This run uses the ASAP7 PDK with modified .lib files. The gates' delay, capacitance and power values were changed, so the results differ from those of the original ASAP7. The other PDK files (.lef, .gds, wire RC) are unchanged.

<file path="src/rtl/cache_refill_unit.sv">
// cache_refill_unit
// AXI4 read-burst master that fetches one full cache line on a miss.
// The beats are collected into a line-wide register. A single-cycle
// line_we pulse then lets the downstream return buffer capture the line.
//
// Ports:
//   clk, rst            clock (rising edge) and asynchronous active-low reset
//   req_valid/ready     refill request handshake from the cache miss FSM
//   req_addr            miss address (line offset bits are ignored)
//   arid..arready       AXI4 read-address channel (single INCR burst per line)
//   rdata..rready       AXI4 read-data channel
//   line_data           assembled line; word i sits at bits [32i+31:32i]
//   line_we             one-cycle pulse: line_data is complete
//   refill_err          valid with line_we; set on a bad rresp or a misplaced rlast
module cache_refill_unit #(
  parameter int LINE_WORDS = 4,
  parameter int ADDR_W     = 32,
  parameter int AXI_ID     = 0
) (
  input  logic                     clk,
  input  logic                     rst,
  input  logic                     req_valid,
  output logic                     req_ready,
  input  logic [ADDR_W-1:0]        req_addr,
  output logic [3:0]               arid,
  output logic [ADDR_W-1:0]        araddr,
  output logic [7:0]               arlen,
  output logic [2:0]               arsize,
  output logic [1:0]               arburst,
  output logic                     arvalid,
  input  logic                     arready,
  input  logic [31:0]              rdata,
  input  logic [1:0]               rresp,
  input  logic                     rlast,
  input  logic                     rvalid,
  output logic                     rready,
  output logic [32*LINE_WORDS-1:0] line_data,
  output logic                     line_we,
  output logic                     refill_err
);

  localparam int CNT_W  = $clog2(LINE_WORDS);
  localparam int OFF_W  = CNT_W + 2;
  localparam int LINE_W = 32 * LINE_WORDS;
  localparam logic [CNT_W-1:0] LAST_BEAT = CNT_W'(LINE_WORDS - 1);

  typedef enum logic [1:0] {IDLE, AR, R, DONE} state_t;

  state_t              state;
  state_t              state_next;
  logic [ADDR_W-1:0]   addr_q;
  logic [CNT_W-1:0]    cnt;
  logic                err_q;
  logic [LINE_W-1:0]   line_q;
  logic                beat;
  logic                unused_offset;

  // The offset bits of the miss address never reach the bus.
  assign unused_offset = ^req_addr[OFF_W-1:0];

  // Burst shape is fixed: one INCR burst of LINE_WORDS 4-byte beats.
  assign arid      = 4'(AXI_ID);
  assign arlen     = 8'(LINE_WORDS - 1);
  assign arsize    = 3'b010;
  assign arburst   = 2'b01;
  assign araddr    = addr_q;
  assign line_data = line_q;

  // An R beat is accepted whenever we sit in R and the slave offers data;
  // rready itself only depends on state, so there is no rvalid->rready path.
  assign beat = (state == R) && rvalid;

  // State register.
  always_ff @(posedge clk or negedge rst) begin
    if (!rst) begin
      state <= IDLE;
    end else begin
      state <= state_next;
    end
  end

  // Next state and handshake outputs. All outputs come from state, so a
  // reset forcing state back to IDLE silences the bus at once. req_ready is
  // additionally gated by rst so nothing is accepted while held in reset.
  always_comb begin
    state_next = state;
    req_ready  = 1'b0;
    arvalid    = 1'b0;
    rready     = 1'b0;
    line_we    = 1'b0;
    refill_err = 1'b0;
    case (state)
      IDLE: begin
        req_ready = rst;
        if (req_valid) begin
          state_next = AR;
        end
      end
      AR: begin
        arvalid = 1'b1;
        if (arready) begin
          state_next = R;
        end
      end
      R: begin
        rready = 1'b1;
        // Either the expected last beat or an early rlast ends the burst.
        if (rvalid && ((cnt == LAST_BEAT) || rlast)) begin
          state_next = DONE;
        end
      end
      DONE: begin
        line_we    = 1'b1;
        refill_err = err_q;
        state_next = IDLE;
      end
      default: begin
        state_next = IDLE;
      end
    endcase
  end

  // Datapath: line-aligned address latch, beat counter, line assembly and
  // the sticky error flag. The line register is only written on accepted
  // beats, so it holds steady through and after line_we. rlast must line up
  // exactly with the final beat; a mismatch in either direction is an error.
  always_ff @(posedge clk or negedge rst) begin
    if (!rst) begin
      addr_q <= '0;
      cnt    <= '0;
      err_q  <= 1'b0;
      line_q <= '0;
    end else begin
      if ((state == IDLE) && req_valid) begin
        addr_q <= {req_addr[ADDR_W-1:OFF_W], {OFF_W{1'b0}}};
        err_q  <= 1'b0;
      end
      if ((state == AR) && arready) begin
        cnt <= '0;
      end
      if (beat) begin
        line_q[cnt*32 +: 32] <= rdata;
        cnt                  <= cnt + CNT_W'(1);
        err_q                <= err_q | (rresp != 2'b00) | (rlast != (cnt == LAST_BEAT));
      end
    end
  end

endmodule

</file>
<file path="config.mk">
export PLATFORM = asap7
export DESIGN_NAME = cache_refill_unit
export DESIGN_NICKNAME = d
export VERILOG_FILES = /design/src/rtl/cache_refill_unit.sv
export SDC_FILE = /design/constraint.sdc
export NUM_CORES = 1
export LEC_CHECK = 0
export BC_NLDM_LIB_FILES = /design/modified/asap7sc7p5t_AO_RVT_FF_nldm_211120.lib /design/modified/asap7sc7p5t_INVBUF_RVT_FF_nldm_220122.lib /design/modified/asap7sc7p5t_OA_RVT_FF_nldm_211120.lib /design/modified/asap7sc7p5t_SIMPLE_RVT_FF_nldm_211120.lib /design/modified/asap7sc7p5t_SEQ_RVT_FF_nldm_220123.lib
export BUFFER_PORTS_ARGS = -buffer_cell BUFx4_ASAP7_75t_R
export CAP_MARGIN = 20
export CORE_AREA = 1.5 1.5 16.7 13.9
export CORNER = BC
export CTS_BUF_LIST = BUFx4_ASAP7_75t_R BUFx8_ASAP7_75t_R
export CTS_CLUSTER_DIAMETER = 15
export DETAILED_ROUTE_END_ITERATION = 10
export DIE_AREA = 0 0 18.2 15.4
export GPL_TIMING_DRIVEN = 0
export PLACE_DENSITY = 0.89
export RECOVER_POWER = 25
export REMOVE_ABC_BUFFERS = 1
export SLEW_MARGIN = 20
export SYNTH_ARGS = -nofsm -noshare
export SYNTH_HDL_FRONTEND = slang
export SYNTH_SLANG_ARGS = --single-unit
</file>
<file path="constraint.sdc">
# times in ps, capacitances in fF
create_clock -name clk -period 230 [get_ports clk]
set_input_delay 11.5 -clock clk [delete_from_list [all_inputs] [get_ports clk]]
set_output_delay 11.5 -clock clk [all_outputs]
set_load 2 [all_outputs]
</file>
<file path="asap7_excerpts/config.mk">
# Excerpt of asap7/config.mk
# The design's config.mk overrides what is set with ?=.
export DONT_USE_CELLS          = *x1p*_ASAP7* *xp*_ASAP7*
export DONT_USE_CELLS          += SDF* ICG*
export MIN_ROUTING_LAYER       ?= M2
export MIN_CLK_ROUTING_LAYER   ?= M4
export MAX_ROUTING_LAYER       ?= M7
</file>
<file path="asap7_excerpts/tech.lef">
# Excerpt of asap7/lef/asap7_tech_1x_201209.lef
LAYER M2
  TYPE ROUTING ;
  DIRECTION HORIZONTAL ;
  WIDTH 0.018 ;
  PITCH 0.045 0.036 ;
END M2
LAYER M3
  TYPE ROUTING ;
  DIRECTION VERTICAL ;
  PITCH 0.036 ;
  WIDTH 0.018 ;
END M3
LAYER M4
  TYPE ROUTING ;
  DIRECTION HORIZONTAL ;
  PITCH 0.048 ;
  WIDTH 0.024 ;
END M4
LAYER M5
  TYPE ROUTING ;
  DIRECTION VERTICAL ;
  PITCH 0.048 ;
  WIDTH 0.024 ;
END M5
LAYER M6
  TYPE ROUTING ;
  DIRECTION HORIZONTAL ;
  PITCH 0.064 ;
  WIDTH 0.032 ;
END M6
LAYER M7
  TYPE ROUTING ;
  DIRECTION VERTICAL ;
  PITCH 0.064 ;
  WIDTH 0.032 ;
  TYPE ROUTING ;
  DIRECTION VERTICAL ;
END M7
# Excerpt of asap7/lef/asap7sc7p5t_28_R_1x_220121a.lef
SITE asap7sc7p5t
  CLASS CORE ;
  SIZE 0.054 BY 0.270 ;
END asap7sc7p5t
</file>
<file path="asap7_excerpts/setRC.tcl">
# Excerpt of asap7/setRC.tcl
# kohm/um and fF/um, for estimates until the routed wires are extracted.
set_layer_rc -layer M2 -resistance 4.62311E-02 -capacitance 1.84542E-01
set_layer_rc -layer M3 -resistance 3.63251E-02 -capacitance 1.53955E-01
set_layer_rc -layer M4 -resistance 2.03083E-02 -capacitance 1.89434E-01
set_layer_rc -layer M5 -resistance 1.93005E-02 -capacitance 1.71593E-01
set_layer_rc -layer M6 -resistance 1.18619E-02 -capacitance 1.76146E-01
set_layer_rc -layer M7 -resistance 1.25311E-02 -capacitance 1.47030E-01
set_wire_rc -signal -resistance 3.23151E-02 -capacitance 1.73323E-01
set_wire_rc -clock -resistance 5.13971E-02 -capacitance 1.44549E-01
</file>
<file path="asap7_excerpts/modified/cells.lib">
/* modified .lib (not the original values) */
/* Excerpt of the modified library that the flow read. Cells: for some kinds of gate, the type with
   the most total area after synthesis of run 1. It also covers part of the worst setup path after
   synthesis of run 1. Delay tables are given for some arcs of that path, cut to the rows and
   columns near its slews and loads. The other tables are samples, cut to their first index points.
   All files have the units and conditions of the first. Everything else is left out. */
/* /design/modified/asap7sc7p5t_AO_RVT_FF_nldm_211120.lib (modified) */
library (asap7sc7p5t_AO_RVT_FF_nldm_211120) {
  delay_model : table_lookup;
  capacitive_load_unit (1,ff);
  leakage_power_unit : "1pW";
  time_unit : "1ps";
  voltage_unit : "1V";
  nom_voltage : 0.77;
  lu_table_template (delay_template_7x7_x1) {
    variable_1 : input_net_transition;
    variable_2 : total_output_net_capacitance;
  }
  power_lut_template (power_template_7x7_x1) {
    variable_1 : input_transition_time;
    variable_2 : total_output_net_capacitance;
  }
  cell (AO21x1_ASAP7_75t_R) {
    area : 0.08748;
    leakage_power () {
      value : 138.606;
    }
    pin (Y) {
      direction : output;
      function : "(A1 * A2) + (B)";
      max_capacitance : 46.08;
      internal_power () {
        related_pin : "B";
        when : "(!A1 * !A2)";
        rise_power (power_template_7x7_x1) {
          index_1 ("5, 10, 20");
          index_2 ("0.72, 1.44");
          values ( \
            "0.0984048, 0.103034", \
            "0.0936798, 0.0974892", \
            "0.0909132, 0.0943663" \
          );
        }
      }
    }
    pin (A1) {
      direction : input;
      capacitance : 0.458806;
    }
    pin (A2) {
      direction : input;
      capacitance : 0.469288;
    }
    pin (B) {
      direction : input;
      capacitance : 0.469503;
    }
  }
  cell (AO21x2_ASAP7_75t_R) {
    area : 0.10206;
    pin (Y) {
      direction : output;
      function : "(A1 * A2) + (B)";
      max_capacitance : 92.16;
      timing () {
        related_pin : "A2";
        timing_sense : positive_unate;
        timing_type : combinational;
        cell_rise (delay_template_7x7_x1) {
          index_1 ("5, 10, 20, 40");
          index_2 ("1.44, 2.88");
          values ( \
            "17.4814, 20.4205", \
            "19.2278, 22.1205", \
            "22.2464, 25.1698", \
            "26.612, 29.5823" \
          );
        }
      }
    }
    pin (A1) {
      direction : input;
      capacitance : 0.45853;
    }
    pin (A2) {
      direction : input;
      capacitance : 0.470313;
    }
    pin (B) {
      direction : input;
      capacitance : 0.4705;
    }
  }
}
/* /design/modified/asap7sc7p5t_INVBUF_RVT_FF_nldm_220122.lib (modified) */
library (asap7sc7p5t_INVBUF_RVT_FF_nldm_211120) {
  lu_table_template (delay_template_7x7_x1) {
    variable_1 : input_net_transition;
    variable_2 : total_output_net_capacitance;
  }
  cell (BUFx2_ASAP7_75t_R) {
    area : 0.0729;
    leakage_power () {
      value : 249.629;
    }
    pin (Y) {
      direction : output;
      function : "A";
      max_capacitance : 92.16;
      timing () {
        related_pin : "A";
        timing_sense : positive_unate;
        timing_type : combinational;
        cell_rise (delay_template_7x7_x1) {
          index_1 ("5, 10, 20");
          index_2 ("2.88, 5.76, 11.52");
          values ( \
            "11.2079, 14.2427, 19.9851", \
            "12.3446, 15.3813, 21.1226", \
            "14.3561, 17.3851, 23.1257" \
          );
        }
      }
    }
    pin (A) {
      direction : input;
      capacitance : 0.403929;
    }
  }
  cell (BUFx6f_ASAP7_75t_R) {
    area : 0.1458;
    pin (Y) {
      direction : output;
      function : "A";
      max_capacitance : 184.32;
      timing () {
        related_pin : "A";
        timing_sense : positive_unate;
        timing_type : combinational;
        cell_rise (delay_template_7x7_x1) {
          index_1 ("10, 20, 40");
          index_2 ("5.76, 11.52");
          values ( \
            "10.6895, 12.8444", \
            "12.5801, 14.7443", \
            "15.1857, 17.4041" \
          );
        }
      }
    }
    pin (A) {
      direction : input;
      capacitance : 0.933212;
    }
  }
  cell (INVx1_ASAP7_75t_R) {
    area : 0.04374;
    leakage_power () {
      value : 53.8167;
    }
    pin (Y) {
      direction : output;
      function : "!A";
      max_capacitance : 46.08;
      timing () {
        related_pin : "A";
        timing_sense : negative_unate;
        timing_type : combinational;
        cell_rise (delay_template_7x7_x1) {
          index_1 ("5, 10");
          index_2 ("0.72, 1.44, 2.88");
          values ( \
            "4.16993, 5.75549, 8.86027", \
            "5.35659, 7.10565, 10.1964" \
          );
        }
      }
    }
    pin (A) {
      direction : input;
      capacitance : 0.60167;
    }
  }
}
/* /design/modified/asap7sc7p5t_OA_RVT_FF_nldm_211120.lib (modified) */
library (asap7sc7p5t_OA_RVT_FF_nldm_211120) {
  lu_table_template (delay_template_7x7_x1) {
    variable_1 : input_net_transition;
    variable_2 : total_output_net_capacitance;
  }
  cell (OA21x2_ASAP7_75t_R) {
    area : 0.10206;
    leakage_power () {
      value : 169.302;
    }
    pin (Y) {
      direction : output;
      function : "(A1 * B) + (A2 * B)";
      max_capacitance : 92.16;
      timing () {
        related_pin : "A1";
        timing_sense : positive_unate;
        timing_type : combinational;
        cell_rise (delay_template_7x7_x1) {
          index_1 ("5, 10");
          index_2 ("1.44, 2.88");
          values ( \
            "13.4131, 15.5833", \
            "14.6664, 16.8371" \
          );
        }
      }
    }
    pin (A1) {
      direction : input;
      capacitance : 0.488502;
    }
    pin (A2) {
      direction : input;
      capacitance : 0.512307;
    }
    pin (B) {
      direction : input;
      capacitance : 0.502694;
    }
  }
}
/* /design/modified/asap7sc7p5t_SIMPLE_RVT_FF_nldm_211120.lib (modified) */
library (asap7sc7p5t_SIMPLE_RVT_FF_nldm_250407) {
  lu_table_template (delay_template_7x7) {
    variable_1 : input_net_transition;
    variable_2 : total_output_net_capacitance;
  }
  power_lut_template (power_template_7x7) {
    variable_1 : input_transition_time;
    variable_2 : total_output_net_capacitance;
  }
  cell (AND3x1_ASAP7_75t_R) {
    area : 0.08748;
    cell_leakage_power : 123.161;
    leakage_power () {
      value : 123.161;
    }
    pin (Y) {
      direction : output;
      function : "(A * B * C)";
      max_capacitance : 46.08;
      timing () {
        related_pin : "C";
        timing_sense : positive_unate;
        timing_type : combinational;
        cell_rise (delay_template_7x7) {
          index_1 ("10, 20, 40");
          index_2 ("0.72, 1.44");
          values ( \
            "21.5428, 24.6892", \
            "22.9931, 26.15", \
            "25.0829, 28.328" \
          );
        }
      }
    }
    pin (A) {
      direction : input;
      capacitance : 0.666388;
    }
    pin (B) {
      direction : input;
      capacitance : 0.624696;
    }
    pin (C) {
      direction : input;
      capacitance : 0.658325;
    }
  }
  cell (AND3x4_ASAP7_75t_R) {
    area : 0.20412;
    pin (Y) {
      direction : output;
      function : "(A * B * C)";
      max_capacitance : 184.32;
      timing () {
        related_pin : "B";
        timing_sense : positive_unate;
        timing_type : combinational;
        cell_rise (delay_template_7x7) {
          index_1 ("5, 10, 20");
          index_2 ("2.88, 5.76");
          values ( \
            "24.5232, 28.0963", \
            "25.9067, 29.4768", \
            "28.4446, 32.0041" \
          );
        }
      }
    }
    pin (A) {
      direction : input;
      capacitance : 1.10697;
    }
    pin (B) {
      direction : input;
      capacitance : 1.06152;
    }
    pin (C) {
      direction : input;
      capacitance : 1.09771;
    }
  }
  cell (NAND2x1_ASAP7_75t_R) {
    area : 0.08748;
    cell_leakage_power : 160.65;
    leakage_power () {
      value : 160.65;
    }
    pin (Y) {
      direction : output;
      function : "(!A) + (!B)";
      max_capacitance : 46.08;
      timing () {
        related_pin : "A";
        timing_sense : negative_unate;
        timing_type : combinational;
        cell_rise (delay_template_7x7) {
          index_1 ("5, 10, 20");
          index_2 ("0.72, 1.44, 2.88");
          values ( \
            "6.9019, 8.68391, 12.1479", \
            "8.36064, 10.1533, 13.6409", \
            "10.9419, 13.0749, 16.7" \
          );
        }
      }
    }
    pin (A) {
      direction : input;
      capacitance : 0.809235;
    }
    pin (B) {
      direction : input;
      capacitance : 0.810412;
    }
  }
  cell (NOR2x1_ASAP7_75t_R) {
    area : 0.08748;
    cell_leakage_power : 112.847;
    leakage_power () {
      value : 112.847;
    }
    pin (Y) {
      direction : output;
      function : "(!A * !B)";
      max_capacitance : 46.08;
      timing () {
        related_pin : "A";
        timing_sense : negative_unate;
        timing_type : combinational;
        cell_rise (delay_template_7x7) {
          index_1 ("5, 10, 20");
          index_2 ("0.72, 1.44");
          values ( \
            "5.35426, 6.84497", \
            "6.316, 7.85429", \
            "7.55503, 9.38909" \
          );
        }
      }
      internal_power () {
        related_pin : "B";
        rise_power (power_template_7x7) {
          index_1 ("5, 10");
          index_2 ("0.72, 1.44, 2.88");
          values ( \
            "0.641055, 0.65587, 0.667785", \
            "0.624583, 0.636869, 0.65306" \
          );
        }
      }
    }
    pin (A) {
      direction : input;
      capacitance : 1.11123;
    }
    pin (B) {
      direction : input;
      capacitance : 1.12627;
    }
  }
  cell (OR3x1_ASAP7_75t_R) {
    area : 0.08748;
    cell_leakage_power : 128.868;
    leakage_power () {
      value : 128.868;
    }
    pin (Y) {
      direction : output;
      function : "(A) + (B) + (C)";
      max_capacitance : 46.08;
      timing () {
        related_pin : "A";
        timing_sense : positive_unate;
        timing_type : combinational;
        cell_rise (delay_template_7x7) {
          index_1 ("5, 10, 20");
          index_2 ("0.72, 1.44");
          values ( \
            "7.98842, 9.65288", \
            "9.11376, 10.7803", \
            "10.6509, 12.3414" \
          );
        }
      }
    }
    pin (A) {
      direction : input;
      capacitance : 0.581789;
    }
    pin (B) {
      direction : input;
      capacitance : 0.545736;
    }
    pin (C) {
      direction : input;
      capacitance : 0.575179;
    }
  }
  cell (TIEHIx1_ASAP7_75t_R) {
    area : 0.04374;
    cell_leakage_power : 2.41292;
    leakage_power () {
      value : 2.41292;
    }
    pin (H) {
      direction : output;
      function : "1";
    }
  }
  cell (XOR2x2_ASAP7_75t_R) {
    area : 0.16038;
    cell_leakage_power : 255.506;
    leakage_power () {
      value : 255.506;
    }
    pin (Y) {
      direction : output;
      function : "(A * !B) + (!A * B)";
      max_capacitance : 92.16;
      timing () {
        related_pin : "A";
        timing_sense : non_unate;
        timing_type : combinational;
        cell_rise (delay_template_7x7) {
          index_1 ("5, 10, 20");
          index_2 ("1.44, 2.88");
          values ( \
            "25.5833, 28.4465", \
            "27.2084, 30.0762", \
            "30.0346, 32.9048" \
          );
        }
      }
    }
    pin (A) {
      direction : input;
      capacitance : 0.946035;
    }
    pin (B) {
      direction : input;
      capacitance : 1.02765;
    }
  }
}
/* /design/modified/asap7sc7p5t_SEQ_RVT_FF_nldm_220123.lib (modified) */
library (asap7sc7p5t_SEQ_RVT_FF_nldm_220123) {
  lu_table_template (delay_template_7x7) {
    variable_1 : input_net_transition;
    variable_2 : total_output_net_capacitance;
  }
  power_lut_template (passive_power_template_7x1) {
    variable_1 : input_transition_time;
  }
  cell (DFFASRHQNx1_ASAP7_75t_R) {
    area : 0.37908;
    leakage_power () {
      value : 291.727;
    }
    pin (QN) {
      direction : output;
      function : "IQN";
      max_capacitance : 46.08;
      timing () {
        related_pin : "CLK";
        timing_sense : non_unate;
        timing_type : rising_edge;
        cell_rise (delay_template_7x7) {
          index_1 ("5, 10");
          index_2 ("0.72, 1.44");
          values ( \
            "26.5996, 29.1426", \
            "27.6905, 30.2407" \
          );
        }
      }
    }
    pin (CLK) {
      direction : input;
      capacitance : 0.437742;
      internal_power () {
        when : "(!D * !RESETN * !SETN * !QN)";
        rise_power (passive_power_template_7x1) {
          index_1 ("5, 10, 20");
          values ( \
            "0.311085, 0.306584, 0.302224" \
          );
        }
      }
    }
    pin (D) {
      direction : input;
      capacitance : 0.542383;
    }
    pin (RESETN) {
      direction : input;
      capacitance : 0.698531;
    }
    pin (SETN) {
      direction : input;
      capacitance : 1.01308;
    }
    ff (IQN,IQNN) {
      clear : "!SETN";
      clocked_on : "CLK";
      next_state : "!D";
      preset : "!RESETN";
    }
  }
}
</file>
The following results are with the modified .lib, not the original.
# Word level (Yosys, flattened, before mapping)

Index checks and enable logic that the tools add are counted.
W data, S select, Z words.

Word-level logic and storage cells: 43
Bits in registers: 161
Output and inout port bits: 182
Bits of input ports: 72

Bitwise operators: 2
$add $sub $neg: 2
Equal/unequal tests: 8
Shift-type cells: 2
Mux-type cells: 14
Reductions and logical operators: 10

Operators with widths:

| cell                        | number |
|---|---|
| $bwmux W128                 | 1 |
| $shift A32 B34 Y128 const A | 1 |
| $shiftx A32 B34 Y128        | 1 |
| $neg A7 Y34                 | 1 |
| $mux W2                     | 5 |
| $pmux W2 S4                 | 1 |
| $mux W1                     | 7 |
| $eq A2 B2 Y1 const B        | 3 |
| $reduce_bool A2 Y1          | 3 |
| $logic_and A1 B1 Y1         | 4 |
| $ne A2 B2 Y1 const B        | 2 |
| $reduce_and A3 Y1           | 1 |
| $add A2 B1 Y2 const B       | 1 |
| $eq A2 B1 Y1 const B        | 1 |
| $logic_not A2 Y1            | 1 |
| $ne A2 B1 Y1 const B        | 1 |
| $or A1 B1 Y1                | 2 |
| $logic_or A1 B1 Y1          | 1 |
| $ne A1 B1 Y1                | 1 |

# Longest topological paths before layout

Gate-level depths: netlist of run 1.

Depth in word-level cells: 5
Mapped depth: 7

# Least setup slack after synthesis of run 1

No wires, ideal clock.

Kind: reg-to-reg
Start point: register state[0]
End point: register line_q[12] (netlist: line_data[12])
Cell stages (with the launch flop): 7
Data arrival time: 132.8 ps
Setup slack: 86.6 ps
Data required time: 219.4 ps
Period minus slack after synthesis: 143.4 ps
Cell sequence: DFFASRHQNx1 -> BUFx6f -> AND3x4 -> AND3x1 -> BUFx6f -> BUFx2 -> AO21x2

Word-level cells in the longest chain between the ends: 2

Ends and longest elaborated chain:

| element                        | line | RTL |
|---|---|---|
| start: declaration             | 49   | `state_t state;` |
| start signal: assignment       | 78   | `state <= state_next;` |
| $eq A2 B2 Y1                   | 71   | `assign beat = (state == R) && rvalid;` |
| $logic_and A1 B1 Y1            | 71   |  |
| end signal: indexed assignment | 142  | `line_q[cnt*32 +: 32] <= rdata;` |
| end: declaration               | 54   | `logic [LINE_W-1:0] line_q;` |

Every way passes these cells.
A chain may end at the register's enable or synchronous reset.

# Final worst setup path of run 1

Start point: input rst
End point: output req_ready

Word-level cells in the longest chain between the ends: 1

Ends and longest elaborated chain:

| element            | line | RTL |
|---|---|---|
| start: declaration | 21   | `input logic rst,` |
| $mux W1            | 92   | `case (state)` |
| end: declaration   | 23   | `output logic req_ready,` |

Every way passes these cells.

# The excerpt's cells in the synthesized netlist of run 1

Cells by type:

| library cell                 | number | area of all instances (um^2) |
|---|---|---|
| DFFASRHQNx1                  | 161    | 61.032 |
| AO21x1                       | 99     | 8.661 |
| NOR2x1                       | 96     | 8.398 |
| INVx1                        | 163    | 7.130 |
| BUFx2                        | 51     | 3.718 |
| OA21x2                       | 32     | 3.266 |
| AND3x1                       | 36     | 3.149 |
| NAND2x1                      | 34     | 2.974 |
| AO21x2                       | 28     | 2.858 |
| BUFx6f                       | 5      | 0.729 |
| AND3x4                       | 1      | 0.204 |
| OR3x1                        | 2      | 0.175 |
| XOR2x2                       | 1      | 0.160 |
| TIEHIx1                      | 1      | 0.044 |
| types not in the excerpt (9) | 17     | 2.129 |
| all cells                    | 727    | 104.626 |

# Cell delays on the worst setup path before layout of run 1

No wires, ideal clock.

Kind: reg-to-reg
Launch clock arrival: 0.0 ps

Arcs:

| library cell | pins      | edges        | input transition (ps) | output load (fF) | arc delay (ps) | arrival at the output (ps) |
|---|---|---|---|---|---|---|
| DFFASRHQNx1  | CLK to QN | rise to rise | 0.0                   | 0.93             | 26.3           | 26.3 |
| BUFx6f       | A to Y    | rise to rise | 10.7                  | 6.44             | 11.1           | 37.3 |
| AND3x4       | B to Y    | rise to rise | 7.3                   | 3.93             | 26.5           | 63.8 |
| AND3x1       | C to Y    | rise to rise | 14.5                  | 0.93             | 23.1           | 86.9 |
| BUFx6f       | A to Y    | rise to rise | 12.6                  | 11.26            | 13.2           | 100.2 |
| BUFx2        | A to Y    | rise to rise | 10.9                  | 4.70             | 14.4           | 114.6 |
| AO21x2       | A2 to Y   | rise to rise | 12.5                  | 0.54             | 18.2           | 132.8 |

Data arrival time: 132.8 ps
Data required time: 219.4 ps
Setup slack: 86.6 ps

The following results are with the modified .lib, not the original.
==> flow_summary.ini, run 1 <==
[outcome]
outcome = complete, but fails checks
violations = negative setup slack

[grt]
m4_usage = 0.0469
m2_usage = 0.240
grt_pass1_wl_mm = 4.06
grt_start_max_net_pins = 163
use_m3 = 0.228
busiest_layer = M2
grt_overflow = 0
grt_pass1_vias = 7506
grt_usage = 0.113

[sta]
period_minus_slack_ps = 233
fin_crit_sh = 1.01
slew_violations = 0
setup_viol = 1
hold_viol_final = 0
clock-skew-final_ps = 2.61
rsz0062_at_grt = false
tightest_slew_ps = 170
relSlewSlack = 0.467
layout_setup_ws_ps = -3.34
fmax_mhz = 4290

[layout]
antennaDiodeCount = 0
final_nets = 1288
utilization = 0.802
drive_gt1_frac = 0.371
area_growth_pct = 41.3

[synthesis]
yosysUniqueCellTypes = 23
syn_area_um2 = 105
ys_warn_count = 1
synth_top_cell_by_area = DFFASRHQNx1
synth_ff_type = DFFASRHQNx1
yosysMostFrequentCell = INVx1
synth.area.top_cells = DFFASRHQNx1 (58%), AO21x1 (8.3%), NOR2x1 (8.0%)
ys_ff_latch = 161
synth_area_per_cell_um2 = 0.144
synth-seq-area-share = 0.583
synth_cells = 727
async_reset_ff_frac = 1.00
synth_common_cells = INVx1 (163), DFFASRHQNx1 (161), AO21x1 (99)
synth_top_cell_area_share = 0.583

[clock_network]
cts_root_buf = BUFx4
cts-htree-levels = 4
cts_buffer_depth = 2
clk_pin_slew_ps = 11
tritoncts = built
worstSkewPairLatency_ps = 38
numClockSinks = 161
cts_inserted_buffers = 17

[place]
globalplace.congestion = 0.560
io_buffer_count = 228
pre_cts_slack_ps = -37.0
dpl.hpwl_mm = 1.74

[power]
power_density_nw_per_um2 = 34400
p_leak_uw = 0.164
peakVddDrop_v = 0.0116

[setup_path]
crit_buf_inv = 5
r2r_cells = 6
crit_type = primary input to primary output
reg2reg_from = state[0]
r2r_end = line_data[29]
critPathCaptureType = primary output
worstPathCellList = BUFx2 -> BUFx2 -> BUFx2 -> BUFx16f -> AND3x1 -> BUFx4
r2r_setup_slack_ps = 6
cp.arrival_ps = 222
timing.critical_path.mode_cell = BUFx2
cp_slowest_cell = BUFx2
path_max_fanout = 81
required_ps = 219
slowest_delay_ps = 42
cp_top_family = buffers and inverters
startpoint_type = primary input

[route]
drt-total-wl_mm = 2.71
drc = 0
dr.pass1.iters = 4
first_iter_violations = 328
vias_per_cell = 6.27
drt-wirelength-per-cell_um = 2.06
vias = 8260
antenna_left = 0

[floorplan]
fp.dieArea_um2 = 280
fp.dieW_um = 18.2
rows = 45
die_y_um = 15.4
core_area_um2 = 184
top_level_ports = 254
initial_core_util = 0.567

[worst_hold_path]
worst_hold_startpoint = rdata[0]
holdPathEnd = line_data[96]
min_path_type = primary input to flop
whs_path_depth = 3

[flow_run]
max_cap_violations = 0
through the flow:
step	hold WS (ps)	TNS [ps]	cells	total power (µW)	cell area [µm²]
floorplan	-0.671	-7873	844	3220	107
global placement	30.1	-13888	1162	4260	133
detailed placement	30.2	-1175	1167	4280	134
CTS	0.0187	0	1292	5050	146
global route	0.0839	0	1317	5240	148
finish	1.29	-3.34	1317	5080	148
placed cells by master (no fill, tap or decap), types with 2 or more instances in the layout:
master,Yosys,layout
INVx1,163,163
AND3x1,36,34
AND3x2,0,2
BUFx4,0,228
AO21x2,28,28
DFFASRHQNx1,161,161
AO21x1,99,99
INVx3,0,4
AND3x4,1,2
TIELOx1,1,17
INVx5,0,5
OAI21x1,2,2
BUFx8,0,17
BUFx16f,0,6
BUFx2,51,119
NAND2x1,34,33
AND2x2,3,3
NOR2x1,96,95
OR3x1,2,2
INVx4,0,2
OA21x2,32,32
TIEHIx1,1,165
worst reg2reg max path, stage delays in order (launching register included):
cell,delay [ps]
DFFASRHQNx1,47
AND3x4,49
AND3x4,49
BUFx16f,18
BUFx16f,18
NOR2x1,17
AO21x2,15
worst max-delay path by stage:
stage | start | end | slack, ps | depth (start not counted)
after global placement | state[1] | line_data[101] | -182 | 3
after floorplan | state[1] | line_data[100] | -111 | 3
final | rst | req_ready | -3 | 6
after global routing | state[0] | line_data[8] | 1 | 6
after detailed placement | state[1] | cnt[1] | -37 | 4
after CTS | state[0] | line_data[8] | 11 | 6
layer usage:
metal	routed length, µm	up-vias
M2	824	4382
M7	0	-
M1	-	2968
M4	382	175
M6	0	0
M5	151	0
M3	1350	735
sequential cells by signal, summed over array words and instances, names as in the netlist:
| name | flops |
|---|---|
| araddr | 28 |
| err_q | 1 |
| line_data | 128 |
| cnt | 2 |
| state | 2 |
logic make-up after synthesis:
group / Yosys count / share of synthesized area
other: 2 / 0.000836
AOI/OAI and AO/OA: 162 / 0.145
and+or+nand+nor: 175 / 0.148
xor gates and xnor gates: 1 / 0.00153
buffers and inverters: 226 / 0.122
DFF: 161 / 0.583
power by group:
group	total [µW]	switching [µW]	internal [µW]
clock	730	362	368
combinational	2410	1010	1400
sequential	1940	334	1610
final cells by class:
type | instances | area (µm²)
inverter | 163 | 7.13
tap | 90 | 2.62
clock buffer | 18 | 3.08
multi-input combinational | 339 | 31.2
fill | 744 | 36.6
timing repair buffer | 352 | 33.8
sequential | 161 | 61.0
tie | 182 | 7.96
clock inverter | 12 | 1.04
what timing repair did:
| item | in CTS | in global routing |
|---|---|---|
| setup endpoints to repair | 76 | 0 |
| setup buffers | 0 | 0 |
| hold endpoints to repair | 126 | 45 |
| resized for setup | 3 | 0 |
| hold buffers | 94 | 24 |
No activity file was read; power rests on OpenSTA's default activity.
==> inputs of run 2 (changes only) <==
Settings changed: CORE_AREA 1.5 1.5 16.7 13.9 to 1.5 1.5 18 14.9, DIE_AREA 0 0 18.2 15.4 to 0 0 19.5 16.4, PLACE_DENSITY 0.89 to 0.81, REMOVE_ABC_BUFFERS 1 to not set.
Clock period 230 ps to 199 ps, I/O delays scaled along.
The following results are with the modified .lib, not the original.
==> flow_summary.ini, run 2 (synthesis gave the netlist of run 1 again) <==
[outcome]
outcome = completed

[floorplan]
core_area_um2 = 218
fp.dieW_um = 19.5
rows = 49
top_level_ports = 254
fp.dieArea_um2 = 320
die_y_um = 16.4
initial_core_util = 0.480

[sta]
tightest_slew_ps = 119
clock-skew-final_ps = 2.29
relSlewSlack = 0.629
setup-tns-final_ps = 0
setup_viol = 0
fmax_mhz = 5670
hold_viol_final = 0
slew_violations = 0
rsz0062_at_grt = false
period_minus_slack_ps = 176
fin_crit_sh = 0.886

[power]
p_int_uw = 3970
peakVddDrop_v = 0.0168
p_seq_frac = 0.370
p_total_uw = 5950
power_frac_comb = 0.481
switchingPower_uw = 1970
p_clk_frac = 0.149
p_leak_uw = 0.179
swShare = 0.332
power_density_nw_per_um2 = 38500

[layout]
antennaDiodeCount = 0
area_growth_pct = 47.8
largest_reg_flops = 128
layout_common_cells = BUFx4 (230), BUFx2 (196), TIEHIx1 (165)
drive_gt1_frac = 0.408
mostFrequentLayoutCell = BUFx4
final_nets = 1373

[setup_path]
required_ps = 189
startpoint_type = primary input
cp_slowest_cell = AND3x1
slowest_delay_ps = 32
critPathCaptureType = primary output
worstSetupStartpoint = rst
worstPathCellList = BUFx2 -> BUFx2 -> BUFx2 -> BUFx4 -> BUFx16f -> BUFx16f -> AND3x1 -> BUFx4
cp.arrival_ps = 166
crit_type = primary input to primary output
path_max_fanout = 69
reg2reg_from = state[0]
timing.critical_path.mode_cell = BUFx2

[clock_network]
cts_root_buf = BUFx4
cts_buffer_depth = 2
cts-htree-levels = 4
ctsResizeCount = 0
holdBufCountCts = 125
cts_inserted_buffers = 17
numClockSinks = 161
worstSkewPairLatency_ps = 38
postCtsSetupBuffers = 0
tritoncts = built
clk_pin_slew_ps = 9

[worst_hold_path]
worst_hold_startpoint = rdata[11]
min_path_type = primary input to flop

[place]
globalplace.congestion = 0.554
dpl.hpwl_mm = 1.92
io_buffer_count = 228

[grt]
grt_usage = 0.103
grt_start_max_net_pins = 163
grt_overflow = 0
grt_pass1_vias = 7553
grt_pass1_wl_mm = 4.19

[route]
drt-total-wl_mm = 2.81
first_iter_violations = 146
vias = 8566
drt-wirelength-per-cell_um = 1.99
drc = 0
vias_per_cell = 6.07
dr.pass1.iters = 4
antenna_left = 0

[flow_run]
max_cap_violations = 0
==> run 2: cell count changes in the layout (fill, tap and decap cells not counted), sizes merged <==
cell	delta
CKINVDC	+2
AND3	-1
BUF	+87
INV	-1
==> run 2: final timing paths <==
check / to / slack, ps / depth (start not counted)
max in group asynchronous: state[0] / 130 / 6
worst min-delay path: line_data[107] / 2 / 3
worst min register to register: cnt[0] / 35 / 2
worst max-delay path: req_ready / 23 / 8
min in group asynchronous: line_data[51] / 5 / 5
worst max register to register: line_data[31] / 37 / 6
==> run 2: layer usage <==
metal  part of all wire  GRT usage  wire length, µm
M7                    0          0                0
M6                    0          0                0
M5                0.047     0.0285              132
M4                 0.13     0.0478              371
M3                 0.47      0.198             1310
M2                 0.35      0.234              989
==> run 2: stage by stage <==
stage	utilization	std cells	setup slack, ps	hold slack, ps	area (µm²)
finish	0.710	1412	22.7	1.97	155
floorplan	-	907	55.6	-2.22	112
global placement	0.636	1233	41.3	28.8	139
global route	0.710	1412	11.8	0.0451	155
CTS	0.700	1390	36.6	0.0174	153
detailed placement	0.636	1233	37.0	28.8	139
==> run 2: critical path, delay by kind of cell <==
kind                   cells  cell delay (ps)
AND/OR/NAND/NOR            1               32
buffers and inverters      7               83
==> run 2: area by class of cell <==
class,instances,area [µm²]
Clock inverter,13,1.62
Tap cell,98,2.86
Sequential cell,161,61.0
Fill cell,1043,63.3
Tie cell,182,7.96
Buffer,63,5.58
Timing Repair Buffer,375,34.5
Inverter,163,7.13
Multi-Input combinational cell,338,30.8
Clock buffer,19,3.18
==> run 2: power groups by stage <==
stage          logic [µW]  clock network [µW]  registers [µW]
6_report             2860                 885            2200
5_1_grt              2990                 922            2230
4_1_cts              2860                 888            2200
3_5_place_dp         2800                   0            2210
3_3_place_gp         2770                   0            2210
2_1_floorplan        1610                   0            2170
==> inputs of run 3 (changes only) <==
--- a/config.mk
+++ b/config.mk
@@ -18,4 +18,5 @@
 export PLACE_DENSITY = 0.81
 export RECOVER_POWER = 25
+export SETUP_SLACK_MARGIN = 2.0
 export SLEW_MARGIN = 20
 export SYNTH_ARGS = -nofsm -noshare
==> constraint.sdc (replaced) <==
# times in ps, capacitances in fF
create_clock -name clk -period 199 [get_ports clk]
set_input_delay 39.8 -clock clk [delete_from_list [all_inputs] [get_ports clk]]
set_output_delay 39.8 -clock clk [all_outputs]
set_load 2 [all_outputs]
The following results are with the modified .lib, not the original.
==> flow_summary.ini, run 3 (synthesis gave the netlist of run 1 again) <==
[outcome]
outcome = completed

[floorplan]
initial_core_util = 0.480
die_y_um = 16.4
rows = 49
fp.dieW_um = 19.5
core_area_um2 = 218
fp.dieArea_um2 = 320
top_level_ports = 254

[grt]
grt_pass1_vias = 6918
grt_usage = 0.0959
grt_overflow = 0
grt_start_max_net_pins = 163
grt_pass1_wl_mm = 3.86

[clock_network]
worstSkewPairLatency_ps = 38
numClockSinks = 161
cts_root_buf = BUFx4
tritoncts = built
postCtsSetupBuffers = 0
cts_inserted_buffers = 17
cts-htree-levels = 4
cts_buffer_depth = 2
clk_pin_slew_ps = 10

[worst_hold_path]
min_path_type = primary input to async pin

[route]
antenna_left = 0
vias_per_cell = 6.13
dr.pass1.iters = 3
vias = 7777
drt-total-wl_mm = 2.58
m3_wirelength_mm = 1.15
wl_m2_um = 953
drc = 0
dr_wl_m4_um = 333
drt-wirelength-per-cell_um = 2.03
first_iter_violations = 157

[setup_path]
reg2reg_from = state[0]
startpoint_type = primary input
r2r_cells = 6
r2r_setup_slack_ps = 38
r2r_end = line_data[31]
path_max_fanout = 71
critPathCaptureType = primary output
required_ps = 159
crit_type = primary input to primary output
cp.arrival_ps = 142

[place]
io_buffer_count = 228
globalplace.congestion = 0.554
dpl.hpwl_mm = 1.92

[layout]
final-seq-area_um2 = 61.0
drive_gt1_frac = 0.335
fillers = 1155
multi_input_area_um2 = 30.8
area_growth_pct = 37.6
antennaDiodeCount = 0
largest_reg_flops = 128
mostFrequentLayoutCell = BUFx4
layout_common_cells = BUFx4 (229), TIEHIx1 (165), INVx1 (163)
final_nets = 1229

[sta]
slew_violations = 0
period_minus_slack_ps = 182
setup-tns-final_ps = 0
fin_crit_sh = 0.914
tightest_slew_ps = 181
rsz0062_at_grt = false
relSlewSlack = 0.434
fmax_mhz = 5500
hold_viol_final = 0
hold_ws_ps = 4.02
setup_viol = 0
clock-skew-final_ps = 2.14

[flow_run]
max_cap_violations = 0

[power]
peakVddDrop_v = 0.0179
p_leak_uw = 0.160
power_density_nw_per_um2 = 40700
[run 3: final cells by class]
class / count / share of cell area
Clock inverter: 13 / 0.0112
Inverter: 163 / 0.0495
Clock buffer: 19 / 0.0221
Sequential cell: 161 / 0.424
Buffer: 63 / 0.0388
Tap cell: 98 / 0.0199
Tie cell: 182 / 0.0553
Multi-Input combinational cell: 338 / 0.214
Timing Repair Buffer: 231 / 0.165
[run 3: timing repair]
action | 4_1_cts | 5_1_grt
gates resized for setup | 3 | 0
pin swaps | 0 | 1
hold buffers | 0 | 1
setup endpoints to repair | 1 | 1
cloned | 0 | 1
endpoints found under the hold margin | 0 | 2
[run 3: worst max-delay path by stage]
stage	slack, ps	end	cells past startpoint	from
after floorplan	54	line_data[12]	5	rvalid
after global placement	-18	req_ready	3	rst
after detailed placement	-23	req_ready	3	rst
after CTS	8	req_ready	3	rst
after global routing	8	req_ready	4	rst
final	17	req_ready	4	rst
[run 3: power by group]
group	total, µW	internal [µW]	switching, µW	leakage [µW]
clock network	882	443	440	0.00938
logic	2780	1630	1150	0.122
registers	2200	1860	341	0.0290
total	5860	3930	1930	0.160
[run 3: per-layer routing]
layer  share of wire  vias to the layer above  GRT usage
M5             0.055                        0     0.0305
M6                 0                        0          0
M2              0.37                     4162      0.222
M4              0.13                      157     0.0479
M3              0.45                      608      0.174
M7                 0                        -          0
M1                 -                     2850          -
[run 3: metrics by stage]
step / instances / power, µW / utilization / setup WS, ps / area, µm²
floorplan: 907 / 3780 / - / 54.2 / 112
global placement: 1233 / 4980 / 0.636 / -18.4 / 139
detailed placement: 1233 / 5010 / 0.636 / -22.7 / 139
CTS: 1265 / 5890 / 0.658 / 7.89 / 143
global route: 1268 / 6070 / 0.661 / 8.04 / 144
finish: 1268 / 5860 / 0.661 / 17.2 / 144
[run 3: worst max-delay path: stages]
cell and delay (ps):
BUFx6f 10, BUFx16f 18, AND3x1 30, BUFx4 14
